**src/rtl/pc_pkg.sv**
```systemverilog
// ---------------------------------------------------------------------------
// pc_pkg -- shared definitions for the program counter / return-address stack.
//   op_e        : one-hot-free operation select produced by the PC decode
//   POP_OFS_DEF : default offset applied on a legacy external stack-pop load
//   cnt_width() : bits needed to count 0..DEPTH stack entries
// ---------------------------------------------------------------------------
package pc_pkg;

    typedef enum logic [2:0] {
        OP_INC     = 3'd0,
        OP_BRA_ABS = 3'd1,
        OP_BRA_REL = 3'd2,
        OP_CALL    = 3'd3,
        OP_RET     = 3'd4,
        OP_POPEXT  = 3'd5
    } op_e;

    localparam int POP_OFS_DEF = 2;

    // A full stack holds DEPTH entries, so the counter must reach DEPTH itself.
    function automatic int cnt_width(input int depth);
        return $clog2(depth + 1);
    endfunction

endpackage

```
**src/rtl/ras_stack.sv**
```systemverilog
// ---------------------------------------------------------------------------
// ras_stack -- circular LIFO of return addresses.
//   clk, rst   : clock, asynchronous active-low reset (pointer/count only)
//   push_i     : write data_i on top; when full the oldest entry is dropped
//   pop_i      : remove the top entry (ignored while empty)
//   data_i     : address to push
//   top_o      : current top entry (valid when !empty_o)
//   cnt_o      : number of valid entries, 0..RAS_DEPTH
//   full_o     : cnt_o == RAS_DEPTH
//   empty_o    : cnt_o == 0
// ---------------------------------------------------------------------------
module ras_stack
    import pc_pkg::*;
#(
    parameter int AW        = 16,
    parameter int RAS_DEPTH = 8
) (
    input  logic                              clk,
    input  logic                              rst,
    input  logic                              push_i,
    input  logic                              pop_i,
    input  logic [AW-1:0]                     data_i,
    output logic [AW-1:0]                     top_o,
    output logic [cnt_width(RAS_DEPTH)-1:0]   cnt_o,
    output logic                              full_o,
    output logic                              empty_o
);

    localparam int PW = $clog2(RAS_DEPTH);
    localparam int CW = cnt_width(RAS_DEPTH);

    // wr_ptr points at the next free slot. Because the depth is a power of
    // two the pointer wraps naturally; when the stack is full it therefore
    // points at the oldest entry, which is exactly the slot a push overwrites.
    logic [AW-1:0] mem_q [RAS_DEPTH];
    logic [PW-1:0] wr_ptr_q, wr_ptr_d;
    logic [CW-1:0] cnt_q, cnt_d;

    logic do_push, do_pop;

    assign full_o  = (cnt_q == CW'(RAS_DEPTH));
    assign empty_o = (cnt_q == '0);
    assign cnt_o   = cnt_q;
    assign top_o   = mem_q[wr_ptr_q - PW'(1)];

    // Pop takes precedence should both ever be requested together.
    assign do_pop  = pop_i && !empty_o;
    assign do_push = push_i && !pop_i;

    always_comb begin
        wr_ptr_d = wr_ptr_q;
        cnt_d    = cnt_q;
        if (do_pop) begin
            wr_ptr_d = wr_ptr_q - PW'(1);
            cnt_d    = cnt_q - CW'(1);
        end else if (do_push) begin
            wr_ptr_d = wr_ptr_q + PW'(1);
            if (!full_o) cnt_d = cnt_q + CW'(1);
        end
    end

    always_ff @(posedge clk or negedge rst) begin
        if (!rst) begin
            wr_ptr_q <= '0;
            cnt_q    <= '0;
        end else begin
            wr_ptr_q <= wr_ptr_d;
            cnt_q    <= cnt_d;
        end
    end

    // Storage is not reset; entries are only read once a push has made them valid.
    always_ff @(posedge clk) begin
        if (do_push) mem_q[wr_ptr_q] <= data_i;
    end

endmodule

```
**src/rtl/pc_ras.sv**
```systemverilog
// ---------------------------------------------------------------------------
// pc_ras -- program counter with branch, relative branch, call/return via an
// internal return-address stack, and a legacy external stack-pop load.
//   clk, rst   : clock, asynchronous active-low reset
//   en         : advance enable (0 = hold all state)
//   w          : qualifies call/ret/pop_ext/bra
//   bra, rel   : branch request; rel selects out + signed in vs. absolute in
//   call, ret  : push out+1 and jump to in / pop top into out
//   pop_ext    : out <= in + POP_OFS
//   in         : target, offset or popped value
//   out        : current PC
//   ras_cnt    : valid stack entries; ras_full / ras_empty decode it
//   ras_ovf    : sticky, push while full
//   ras_unf    : sticky, pop while empty
// Priority per edge: ret > call > pop_ext > bra > increment.
// ---------------------------------------------------------------------------
module pc_ras
    import pc_pkg::*;
#(
    parameter int AW        = 16,
    parameter int RAS_DEPTH = 8,
    parameter int POP_OFS   = POP_OFS_DEF
) (
    input  logic                              clk,
    input  logic                              rst,
    input  logic                              en,
    input  logic                              w,
    input  logic                              bra,
    input  logic                              rel,
    input  logic                              call,
    input  logic                              ret,
    input  logic                              pop_ext,
    input  logic [AW-1:0]                     in,
    output logic [AW-1:0]                     out,
    output logic [cnt_width(RAS_DEPTH)-1:0]   ras_cnt,
    output logic                              ras_full,
    output logic                              ras_empty,
    output logic                              ras_ovf,
    output logic                              ras_unf
);

    logic [AW-1:0] pc_q, pc_d;
    logic          ovf_q, ovf_d;
    logic          unf_q, unf_d;
    op_e           op;

    logic          push, pop;
    logic [AW-1:0] top;
    logic [AW-1:0] pc_inc;

    assign pc_inc = pc_q + AW'(1);

    // Strobes only count when qualified by w; otherwise the PC just advances.
    always_comb begin
        op = OP_INC;
        if (w) begin
            if (ret)          op = OP_RET;
            else if (call)    op = OP_CALL;
            else if (pop_ext) op = OP_POPEXT;
            else if (bra)     op = rel ? OP_BRA_REL : OP_BRA_ABS;
        end
    end

    assign push = en && (op == OP_CALL);
    assign pop  = en && (op == OP_RET) && !ras_empty;

    always_comb begin
        pc_d  = pc_q;
        ovf_d = ovf_q;
        unf_d = unf_q;
        if (en) begin
            case (op)
                OP_RET: begin
                    if (ras_empty) begin
                        pc_d  = pc_inc;
                        unf_d = 1'b1;
                    end else begin
                        pc_d  = top;
                    end
                end
                OP_CALL: begin
                    pc_d = in;
                    if (ras_full) ovf_d = 1'b1;
                end
                OP_POPEXT:  pc_d = in + AW'(POP_OFS);
                OP_BRA_ABS: pc_d = in;
                // in is already AW bits wide, so a modulo-2^AW add is the
                // same as adding its sign-extended value.
                OP_BRA_REL: pc_d = pc_q + in;
                default:    pc_d = pc_inc;
            endcase
        end
    end

    always_ff @(posedge clk or negedge rst) begin
        if (!rst) begin
            pc_q  <= '0;
            ovf_q <= 1'b0;
            unf_q <= 1'b0;
        end else begin
            pc_q  <= pc_d;
            ovf_q <= ovf_d;
            unf_q <= unf_d;
        end
    end

    ras_stack #(
        .AW        (AW),
        .RAS_DEPTH (RAS_DEPTH)
    ) u_ras (
        .clk     (clk),
        .rst     (rst),
        .push_i  (push),
        .pop_i   (pop),
        .data_i  (pc_inc),
        .top_o   (top),
        .cnt_o   (ras_cnt),
        .full_o  (ras_full),
        .empty_o (ras_empty)
    );

    assign out     = pc_q;
    assign ras_ovf = ovf_q;
    assign ras_unf = unf_q;

endmodule

```
**config.mk**
```make
export PLATFORM = ihp-sg13g2
export DESIGN_NAME = pc_ras
export DESIGN_NICKNAME = d
export VERILOG_FILES = /design/src/rtl/pc_pkg.sv /design/src/rtl/ras_stack.sv /design/src/rtl/pc_ras.sv
export SDC_FILE = /design/constraint.sdc
export NUM_CORES = 1
export LEC_CHECK = 0
export BUFFER_PORTS_ARGS = -buffer_cell sg13g2_buf_2
export CAP_MARGIN = 40
export CORE_MARGIN = 35
export CORE_UTILIZATION = 30
export DETAILED_ROUTE_END_ITERATION = 10
export GPL_TIMING_DRIVEN = 0
export REMOVE_ABC_BUFFERS = 1
export SLEW_MARGIN = 25
export SYNTH_ARGS = -nofsm -noshare
export SYNTH_HDL_FRONTEND = slang
export SYNTH_HIERARCHICAL = 1
export SYNTH_SLANG_ARGS = --single-unit
```
**constraint.sdc**
```tcl
create_clock -name clk -period 3.1 [get_ports clk]
set_clock_uncertainty 0.05 [all_clocks]
set_input_delay 0.775 -clock clk [delete_from_list [all_inputs] [get_ports clk]]
set_output_delay 0.775 -clock clk [all_outputs]
set_load 0.1 [all_outputs]
```
==> reports/results.ini, run 1 <==
[status]
status=finished, violations left
violations=fanout limit

[clocking]
clkTransAtPathRegs_ns=0.03
clock_tree.buffer_depth=3
clock_latency_ns=0.38
cts_tree=done
cts_buffers=49
htree_levels=5
cts.sinks=153
root_buffer=buf_8

[critical_path]
cp_max_fo=8
crit_arrival_ns=3.02
crit_path_start_kind=input port
path_class=input port to flop
required_ns=3.30
end_kind=flop
r2r_cells=11

[timing]
tightest_slew_ns=0.7138
setup_viol=0
fmax_ghz=0.3544
whs_ns=0.2315
rsz0062_at_grt=false
drv_fanout=1
max_slew_margin_pct=71.53
fin_crit_sh_pct=91.02
tns_ns=0
final.setup.worst_slack_ns=0.2783
slew_viol_final=0
hold_violations=0
period_needed_ns=2.822

[layout]
final_common_cell=dfrbpq_1
fin_area_um2=18840
drive_above_1_share_pct=10.77
diodes=0
final_cell_mix=dfrbpq_1, mux2_1, tiehi, buf_1, o21ai_1
area_delta_synth_final_pct=14.53
fillers=3366
nNetsFinal=1069

[detailed_routing]
drt_wl_total_um=36000
drt_iter0_markers=432
vias_per_cell=6.515
wl_metal3_um=16000
dr_wl_metal4_um=1625
detail-route-antenna-nets=0
drtPass1Iterations=5
drc_errors=0
routedWlPerCell_um=34.32
wl_metal2_um=18330
vias=6834

[synth]
yosys.area.top_type_share_pct=45.58
syn_area_per_cell_um2=20.01
yosysTopAreaCell=dfrbpq_1
netlist_instances=822
synth_seq_area_share_pct=45.58
synth-seq-cells=153
yosysUniqueCellTypes=40
ys_warn_count=4
synth_area_leaders=dfrbpq_1, mux2_1, mux4_1
syn_area_um2=16450

[pwr]
leakage_nw=2301
power_per_cell_area_nw_per_um2=490.1
peakVddDrop_mv=10.18

[flow_run]
maxCapViolations=0

[placement]
place_ws_ns=-0.3310
hpwl_um=27620
numPortBuffers=48
place_congestion=0.5058
placed_cell_area_um2=17240

[min_path]
hp-class=flop to flop
whs_path_depth=1

[floorplanning]
die-area_um2=92500
die_h_um=304.1
die_w_um=304.1
num_rows=61
fp.coreArea_um2=53900
ioPinCount=49
taps=0
initial_utilization_pct=30.51

[global_route]
grt_max_degree=17
grt-ovfl-total=0
grt_pass1_vias=7062
grtUsageTotal_pct=5.116
antenna_found_initial=0
grt_pass1_wl_um=53730

critical path, stage by stage:
cell and delay, ns:
buf_2 0.09, buf_1 0.21, buf_1 0.24, and3_1 0.24, nor2b_2 0.21, nand2_2 0.10
nor2_1 0.21, buf_1 0.36, buf_1 0.36, mux2_1 0.23
final cells by class:
class                      instances  area, µm²  share of cell area, %
inverter                          33      181.4                 0.9633
multi-input combinational        555       7698                  40.87
tie                              128      929.0                  4.932
clock buffer                      49       1504                  7.986
clock inverter                     7      38.10                 0.2023
sequential                       153       7495                  39.79
timing repair buffer             124      988.8                  5.250
state kept, by name, summed over array words and instances (netlist names):
signal	count
u_ras/wr_ptr_q	3
u_ras/cnt_o	4
u_ras/mem_q	128
out	16
ras_unf	1
ras_ovf	1
through the flow:
stage	power, mW	instances	util (%)
2_1_floorplan	6.278	869	-
3_3_place_gp	6.959	917	31.04
3_5_place_dp	6.996	988	31.99
4_1_cts	9.250	1044	34.87
5_1_grt	9.617	1049	34.94
6_report	9.231	1049	34.94
cell usage after synthesis:
master and count:
nand3b_1 2, a21oi_1 43, and4_2 1, nand2_2 2, a22oi_1 17, nand2b_1 17, tiehi 1, nand2_1 34
nand3_1 18, nor2_1 43, or3_1 3, nor3_1 16, buf_2 18, a21oi_2 3, mux4_1 32, and3_1 6
inv_1 32, mux2_1 147, inv_2 1, buf_8 15, or2_1 5, o21ai_1 52, nor2_2 2, a221oi_1 16
nor4_1 5, buf_4 14, nor4_2 2, nor3_2 2, or4_1 1, dfrbpq_1 153, and4_1 5, buf_1 30
xnor2_1 30, nor2b_2 1, xor2_1 6, nand4_1 7, nor2b_1 6, buf_16 3, and2_1 18, a21o_1 13
where the power goes:
| group | total (mW) | internal, mW | switching, mW |
|---|---|---|---|
| logic | 2.94 | 1.35 | 1.59 |
| clock network | 2.23 | 1.54 | 0.690 |
| registers | 4.07 | 3.73 | 0.335 |
| total | 9.23 | 6.61 | 2.61 |
kinds of logic (layout without fill, tap and decap cells):
kind of cell    Yosys count  after routing  share of synthesized area (%)
flops                   153            153                          45.58
mux                     179            179                          23.63
buf+inv                 113            213                          7.635
compound gates          144            144                          9.043
xor+xnor                 36             36                          3.178
other cells               1            128                        0.04413
simple gates            196            196                          10.89
path summary, 6_finish.rpt:
check,startpoint,endpoint,slack (ns)
setup / recovery,en,u_ras/mem_q[4][8],0.28
hold / removal,ras_ovf,ras_ovf,0.23
setup reg to reg,u_ras/cnt_o[1],u_ras/mem_q[1][6],0.41
hold reg to reg,ras_ovf,ras_ovf,0.23
max in group asynchronous,rst,out[11],1.79
min in group asynchronous,rst,ras_unf,0.84
layer usage:
metal | global-route usage, % | part of all wire (%)
Metal5 | 0 | 0.12
Metal4 | 0.09040 | 4.5
Metal3 | 8.279 | 44
Metal2 | 12.48 | 51
what timing repair did:
action,4_1_cts,5_1_grt
setup buffers,0,5
pin swaps,0,1
gates resized for setup,1,0
hold buffers,0,0
setup endpoints to repair,24,24
Note: power is estimated with default switching activity, not from simulation.
==> run 2: changes to the inputs <==
--- a/config.mk
+++ b/config.mk
@@ -11,7 +11,7 @@
 export CORE_UTILIZATION = 30
 export DETAILED_ROUTE_END_ITERATION = 10
 export GPL_TIMING_DRIVEN = 0
-export REMOVE_ABC_BUFFERS = 1
+export HOLD_SLACK_MARGIN = 0.15
 export SLEW_MARGIN = 25
 export SYNTH_ARGS = -nofsm -noshare
 export SYNTH_HDL_FRONTEND = slang
==> run 2 against run 1 <==
  * The run still ends with fanout limit unresolved
  * Critical path depth grew 4
  * Total power grew 1.9%
  * Design area grew 3.9%
  * First-iteration DRC count shrank 1.2%
  * Clock-buffer cell count is the same
  * Die area is the same
  * Critical path type unchanged
  * Largest cell class unchanged
  * Highest routed layer unchanged
==> reports/results.ini, run 2 (same netlist as run 1, synthesis figures left out) <==
[layout]
final_common_cell=dfrbpq_1
diodes=0  ; unchanged
multi_input_area_um2=7698  ; unchanged
area_delta_synth_final_pct=19.04
largest_register=u_ras/mem_q
regArea_um2=7495  ; unchanged
drive_above_1_share_pct=14.00  ; +3.2 points
nNetsFinal=1106  ; +3.5%
fillers=3335  ; -0.92%
instances_no_fill=1086  ; +3.5%
final_cell_mix=dfrbpq_1, mux2_1, tiehi, buf_1, buf_2
largest_register_ffs=128  ; unchanged

[clocking]
cts.sinks=153  ; unchanged
cts_buffers=49  ; unchanged
clock_tree.buffer_depth=3  ; unchanged
htree_levels=5  ; unchanged
clkTransAtPathRegs_ns=0.03  ; about the same
root_buffer=buf_8
cts_hold_buf=0  ; unchanged
clock_latency_ns=0.38  ; about the same
cts_tree=done

[pwr]
combPwrFrac_pct=33.4  ; +1.6 points
power_per_cell_area_nw_per_um2=480.3  ; -2.0%
swShare_pct=28.51  ; +0.19 points
totalPowerFinal_mw=9.404  ; +1.9%
switching_power_mw=2.681  ; +2.6%
seq_power_share_pct=42.8  ; -1.3 points
peakVddDrop_mv=4.966  ; -51%
clkPwrFrac_pct=23.8  ; -0.3 points
leakage_nw=2275  ; -1.1%
p_int_mw=6.720  ; +1.6%

[detailed_routing]
vias=7148  ; +4.6%
detail-route-antenna-nets=0  ; unchanged
drc_errors=0  ; unchanged
drt_wl_total_um=36250  ; +0.70%
routedWlPerCell_um=33.38  ; -2.7%
vias_per_cell=6.582  ; +1.0%
drt_iter0_markers=427  ; -1.2%
drtPass1Iterations=4  ; -1

[global_route]
grt_max_degree=17  ; unchanged
grt-ovfl-total=0  ; unchanged
grt_pass1_wl_um=54090  ; +0.67%
grtUsageTotal_pct=5.125  ; +0.0091 points
antenna_found_initial=0  ; unchanged
grt_pass1_vias=7282  ; +3.1%

[placement]
hpwl_um=27770  ; +0.53%
numPortBuffers=37  ; -23%
numPlacedInstances=1026  ; +3.8%
place_congestion=0.5183  ; +2.5%

[floorplanning]
die_w_um=304.1  ; unchanged
ioPinCount=49  ; unchanged
die-area_um2=92500  ; unchanged
taps=0  ; unchanged
die_h_um=304.1  ; unchanged
num_rows=61  ; unchanged
initial_utilization_pct=30.51  ; unchanged
fp.coreArea_um2=53900  ; unchanged

[timing]
drv_fanout=1  ; unchanged
slew_viol_final=0  ; unchanged
max_slew_margin_pct=78.95  ; +7.4 points
fmax_ghz=0.3617  ; +2.1%
rsz0062_at_grt=false
fin_crit_sh_pct=89.18  ; -1.8 points
tightest_slew_ns=0.5278  ; -0.1860 ns
setup_viol=0  ; unchanged
tns_ns=0  ; unchanged
period_needed_ns=2.765  ; -0.05701 ns
hold_violations=0  ; unchanged

[status]
violations=fanout limit
status=finished, violations left

[critical_path]
r2r_start=u_ras/cnt_o[2]
end_kind=flop
crit_arrival_ns=2.97  ; -0.05 ns
required_ns=3.30  ; about the same
worstSetupStartpoint=ret
cp_max_fo=8  ; unchanged
crit_path_start_kind=input port
path_class=input port to flop

[min_path]
hp-class=flop to flop
hp-start=ras_ovf

[flow_run]
maxCapViolations=0  ; unchanged

[run 2: cell type report]
cell class / instances / area share [%]
inverter: 33 / 0.9268
clock buffer: 49 / 7.683
timing repair buffer: 81 / 3.355
tie: 128 / 4.745
buffer: 80 / 5.487
clock inverter: 7 / 0.1946
multi-input combinational: 555 / 39.32
sequential: 153 / 38.29
[run 2: repair_timing]
item,in CTS,in global routing
gates resized for setup,0,0
setup endpoints to repair,0,64
setup buffers,0,4
[run 2: power by group through the flow]
stage               logic (mW)  clock network (mW)  registers [mW]
floorplan                 2.06                   0            4.31
finish                    3.15                2.24            4.02
detailed placement        3.12                   0            4.04
CTS                       3.14                2.25            4.02
global route              3.37                2.35            4.08
global placement          3.03                   0            4.02
[run 2: final timing paths]
| path | end | slack [ns] | cells past startpoint |
|---|---|---|---|
| setup / recovery | u_ras/mem_q[3][12] | 0.34 | 14 |
| hold / removal | ras_ovf | 0.24 | 1 |
| setup reg to reg | u_ras/mem_q[3][12] | 0.52 | 14 |
| hold reg to reg | ras_ovf | 0.24 | 1 |
| max in group asynchronous | out[1] | 2.00 | 3 |
| min in group asynchronous | u_ras/cnt_o[2] | 0.85 | 3 |
[run 2: through the flow]
stage / worst slack [ns] / hold WS, ns / util [%] / area (µm²)
finish: 0.3353 / 0.2377 / 36.32 / 19580
global placement: 0.3832 / 0.2236 / 32.86 / 17710
global route: 0.1420 / 0.2546 / 36.32 / 19580
floorplan: 0.2706 / 0.2485 / - / 17380
CTS: 0.08197 / 0.2350 / 36.26 / 19550
detailed placement: -0.08677 / 0.2272 / 33.40 / 18000
[run 2: worst max-delay path, stage by stage]
cell	delay [ns]
buf_1	0.13
and2_1	0.11
buf_1	0.12
and2_1	0.15
buf_1	0.12
buf_1	0.18
and2_1	0.19
nor2b_2	0.20
nand3_1	0.18
nor2_2	0.09
buf_8	0.11
buf_16	0.08
buf_1	0.29
mux2_1	0.23
[run 2: per-layer routing]
metal / global-route usage [%] / routed length (µm)
Metal5: 0 / 11
Metal3: 8.460 / 16400
Metal4: 0.08588 / 1424
Metal2: 12.30 / 18420
==> run 3: changes to the inputs <==
--- a/config.mk
+++ b/config.mk
@@ -6,12 +6,13 @@
 export NUM_CORES = 1
 export LEC_CHECK = 0
 export BUFFER_PORTS_ARGS = -buffer_cell sg13g2_buf_2
-export CAP_MARGIN = 40
+export CAP_MARGIN = 20
 export CORE_MARGIN = 35
 export CORE_UTILIZATION = 30
 export DETAILED_ROUTE_END_ITERATION = 10
 export GPL_TIMING_DRIVEN = 0
 export HOLD_SLACK_MARGIN = 0.15
+export PLACE_DENSITY = 0.49
 export SLEW_MARGIN = 25
 export SYNTH_ARGS = -nofsm -noshare
 export SYNTH_HDL_FRONTEND = slang
==> run 3 against run 2 <==
  * The flow still finishes with violations (fanout limit)
  * Total power increased by 0.16%
  * Design area fell by 0.19%
  * Cell count decreased by 0.46%
  * Combinational power barely moved
  * Non-clock buffer count down 5
  * Clock power is essentially flat
  * Critical endpoint is now u_ras/mem_q[2][3]
  * Largest cell class unchanged
==> reports/results.ini, run 3 (same netlist as run 1, synthesis figures left out) <==
[pwr]
combPwrFrac_pct=33.6  ; +0.2 points
seq_power_share_pct=42.6  ; -0.2 points
switching_power_mw=2.706  ; +0.93%
peakVddDrop_mv=6.392  ; +29%
leakage_nw=2270  ; -0.25%
power_per_cell_area_nw_per_um2=482.1  ; +0.35%
p_int_mw=6.710  ; -0.15%
swShare_pct=28.73  ; +0.22 points
totalPowerFinal_mw=9.419  ; +0.16%
clkPwrFrac_pct=23.9  ; about the same

[timing]
slew_viol_final=0  ; unchanged
period_needed_ns=2.778  ; +0.01326 ns
fmax_ghz=0.3600  ; -0.48%
max_slew_margin_pct=79.94  ; +1.0 points
tightest_slew_ns=0.5029  ; -0.02496 ns
drv_fanout=1  ; unchanged
rsz0062_at_grt=false
hold_violations=0  ; unchanged
setup_viol=0  ; unchanged
fin_crit_sh_pct=89.61  ; +0.43 points

[floorplanning]
initial_utilization_pct=30.51  ; unchanged
fp.coreArea_um2=53900  ; unchanged
die_h_um=304.1  ; unchanged
die-area_um2=92500  ; unchanged
taps=0  ; unchanged
ioPinCount=49  ; unchanged
num_rows=61  ; unchanged
die_w_um=304.1  ; unchanged

[global_route]
grt_pass1_vias=7172  ; -1.5%
grt_pass1_wl_um=55540  ; +2.7%
antenna_found_initial=0  ; unchanged
grtUsageTotal_pct=5.340  ; +0.22 points
grt-ovfl-total=0  ; unchanged
grt_max_degree=17  ; unchanged

[clocking]
cts_buffers=49  ; unchanged
postCtsSetupRepairBufs=0  ; unchanged
cts.sinks=153  ; unchanged
clock_tree.buffer_depth=3  ; unchanged
cts_resized=0  ; unchanged
htree_levels=5  ; unchanged
cts_tree=done
clock_latency_ns=0.37  ; about the same
clkTransAtPathRegs_ns=0.02  ; about the same
cts_hold_buf=0  ; unchanged
root_buffer=buf_8

[detailed_routing]
detail-route-antenna-nets=0  ; unchanged
drc_errors=0  ; unchanged
routedWlPerCell_um=35.07  ; +5.1%
drt_iter0_markers=375  ; -12%
drt_wl_total_um=37910  ; +4.6%
wl_metal3_um=17850  ; +8.9%
vias_per_cell=6.219  ; -5.5%
vias=6723  ; -5.9%
wl_metal2_um=18850  ; +2.4%
drtPass1Iterations=4  ; unchanged
dr_wl_metal4_um=1202  ; -16%

[layout]
drive_above_1_share_pct=13.97  ; -0.028 points
fin_area_um2=19540  ; -0.19%
largest_register_ffs=128  ; unchanged
final_common_cell=dfrbpq_1
largest_register=u_ras/mem_q
nNetsFinal=1101  ; -0.45%
diodes=0  ; unchanged
area_delta_synth_final_pct=18.81
final_cell_mix=dfrbpq_1, mux2_1, tiehi, buf_1, buf_2

[critical_path]
endpoint=u_ras/mem_q[2][3]
path_class=flop to flop
required_ns=3.30  ; about the same
crit_arrival_ns=2.98  ; about the same
r2r_end=u_ras/mem_q[2][3]
r2r_slack_ns=0.32  ; -0.20 ns
crit_path_start_kind=flop
end_kind=flop
r2r_cells=12  ; -2
cp_max_fo=8  ; unchanged
r2r_start=u_ras/cnt_o[1]
worstSetupStartpoint=u_ras/cnt_o[1]

[placement]
hpwl_um=29270  ; +5.4%
place_congestion=0.5044  ; -2.7%
placed_cell_area_um2=18000  ; about the same
numPortBuffers=37  ; unchanged

[min_path]
hp-class=flop to flop
whs_path_depth=1  ; unchanged

[status]
violations=fanout limit
status=finished, violations left

[flow_run]
maxCapViolations=0  ; unchanged

## run 3: cell count changes in the layout (fill, tap and decap cells not counted), sizes merged
cell and delta:
buf -5
## run 3: power groups by stage
stage	Combinational, mW	Clock (mW)	Sequential, mW
6_report	3.16	2.25	4.01
5_1_grt	3.44	2.36	4.07
4_1_cts	3.21	2.27	4.02
3_5_place_dp	3.19	0	4.04
3_3_place_gp	3.12	0	4.03
2_1_floorplan	2.06	0	4.31
## run 3: layout make-up
class                   count  area [µm²]
plain buffers              80        1074
clock buffers              49        1504
clock inverters             7       38.10
fillers                  3361       34360
inverters                  33       181.4
multi-input cells         555        7698
flip-flops and latches    153        7495
tie cells                 128       929.0
repair buffers             76       618.7
## run 3: how the worst min path moves through the flow
| stage | startpoint | to | slack, ns |
|---|---|---|---|
| global placement | ras_ovf | ras_ovf | 0.23 |
| detailed placement | ras_unf | ras_unf | 0.23 |
| global route | ras_ovf | ras_ovf | 0.24 |
| CTS | ras_ovf | ras_ovf | 0.23 |
| finish | ras_unf | ras_unf | 0.23 |
| floorplan | u_ras/mem_q[3][13] | u_ras/mem_q[3][13] | 0.25 |
## run 3: metal layers
layer	share of wire [%]	GRT usage, %	vias to the layer above
Metal1	-	-	3478
Metal2	50	12.29	3125
Metal3	47	9.291	120
Metal4	3.2	0.02712	0
Metal5	0	0	-
## run 3: critical path, stage by stage (launching register included)
cell,delay [ns]
dfrbpq_1,0.23
nor4_2,0.37
inv_1,0.19
and2_1,0.16
buf_1,0.12
buf_1,0.19
and2_1,0.18
nand2b_1,0.21
nor3_1,0.13
buf_4,0.18
buf_8,0.10
buf_1,0.30
mux2_1,0.24
## run 3: metrics by stage
step	utilization (%)	TNS (ns)	hold WS (ns)	cells	setup slack [ns]
6_report	36.25	0	0.2319	1081	0.3220
5_1_grt	36.25	0	0.2424	1081	0.09923
4_1_cts	36.25	0	0.2344	1081	0.2373
3_5_place_dp	33.39	-0.3015	0.2252	1025	-0.04415
3_3_place_gp	32.86	0	0.2257	986	0.4187
2_1_floorplan	-	0	0.2485	949	0.2706
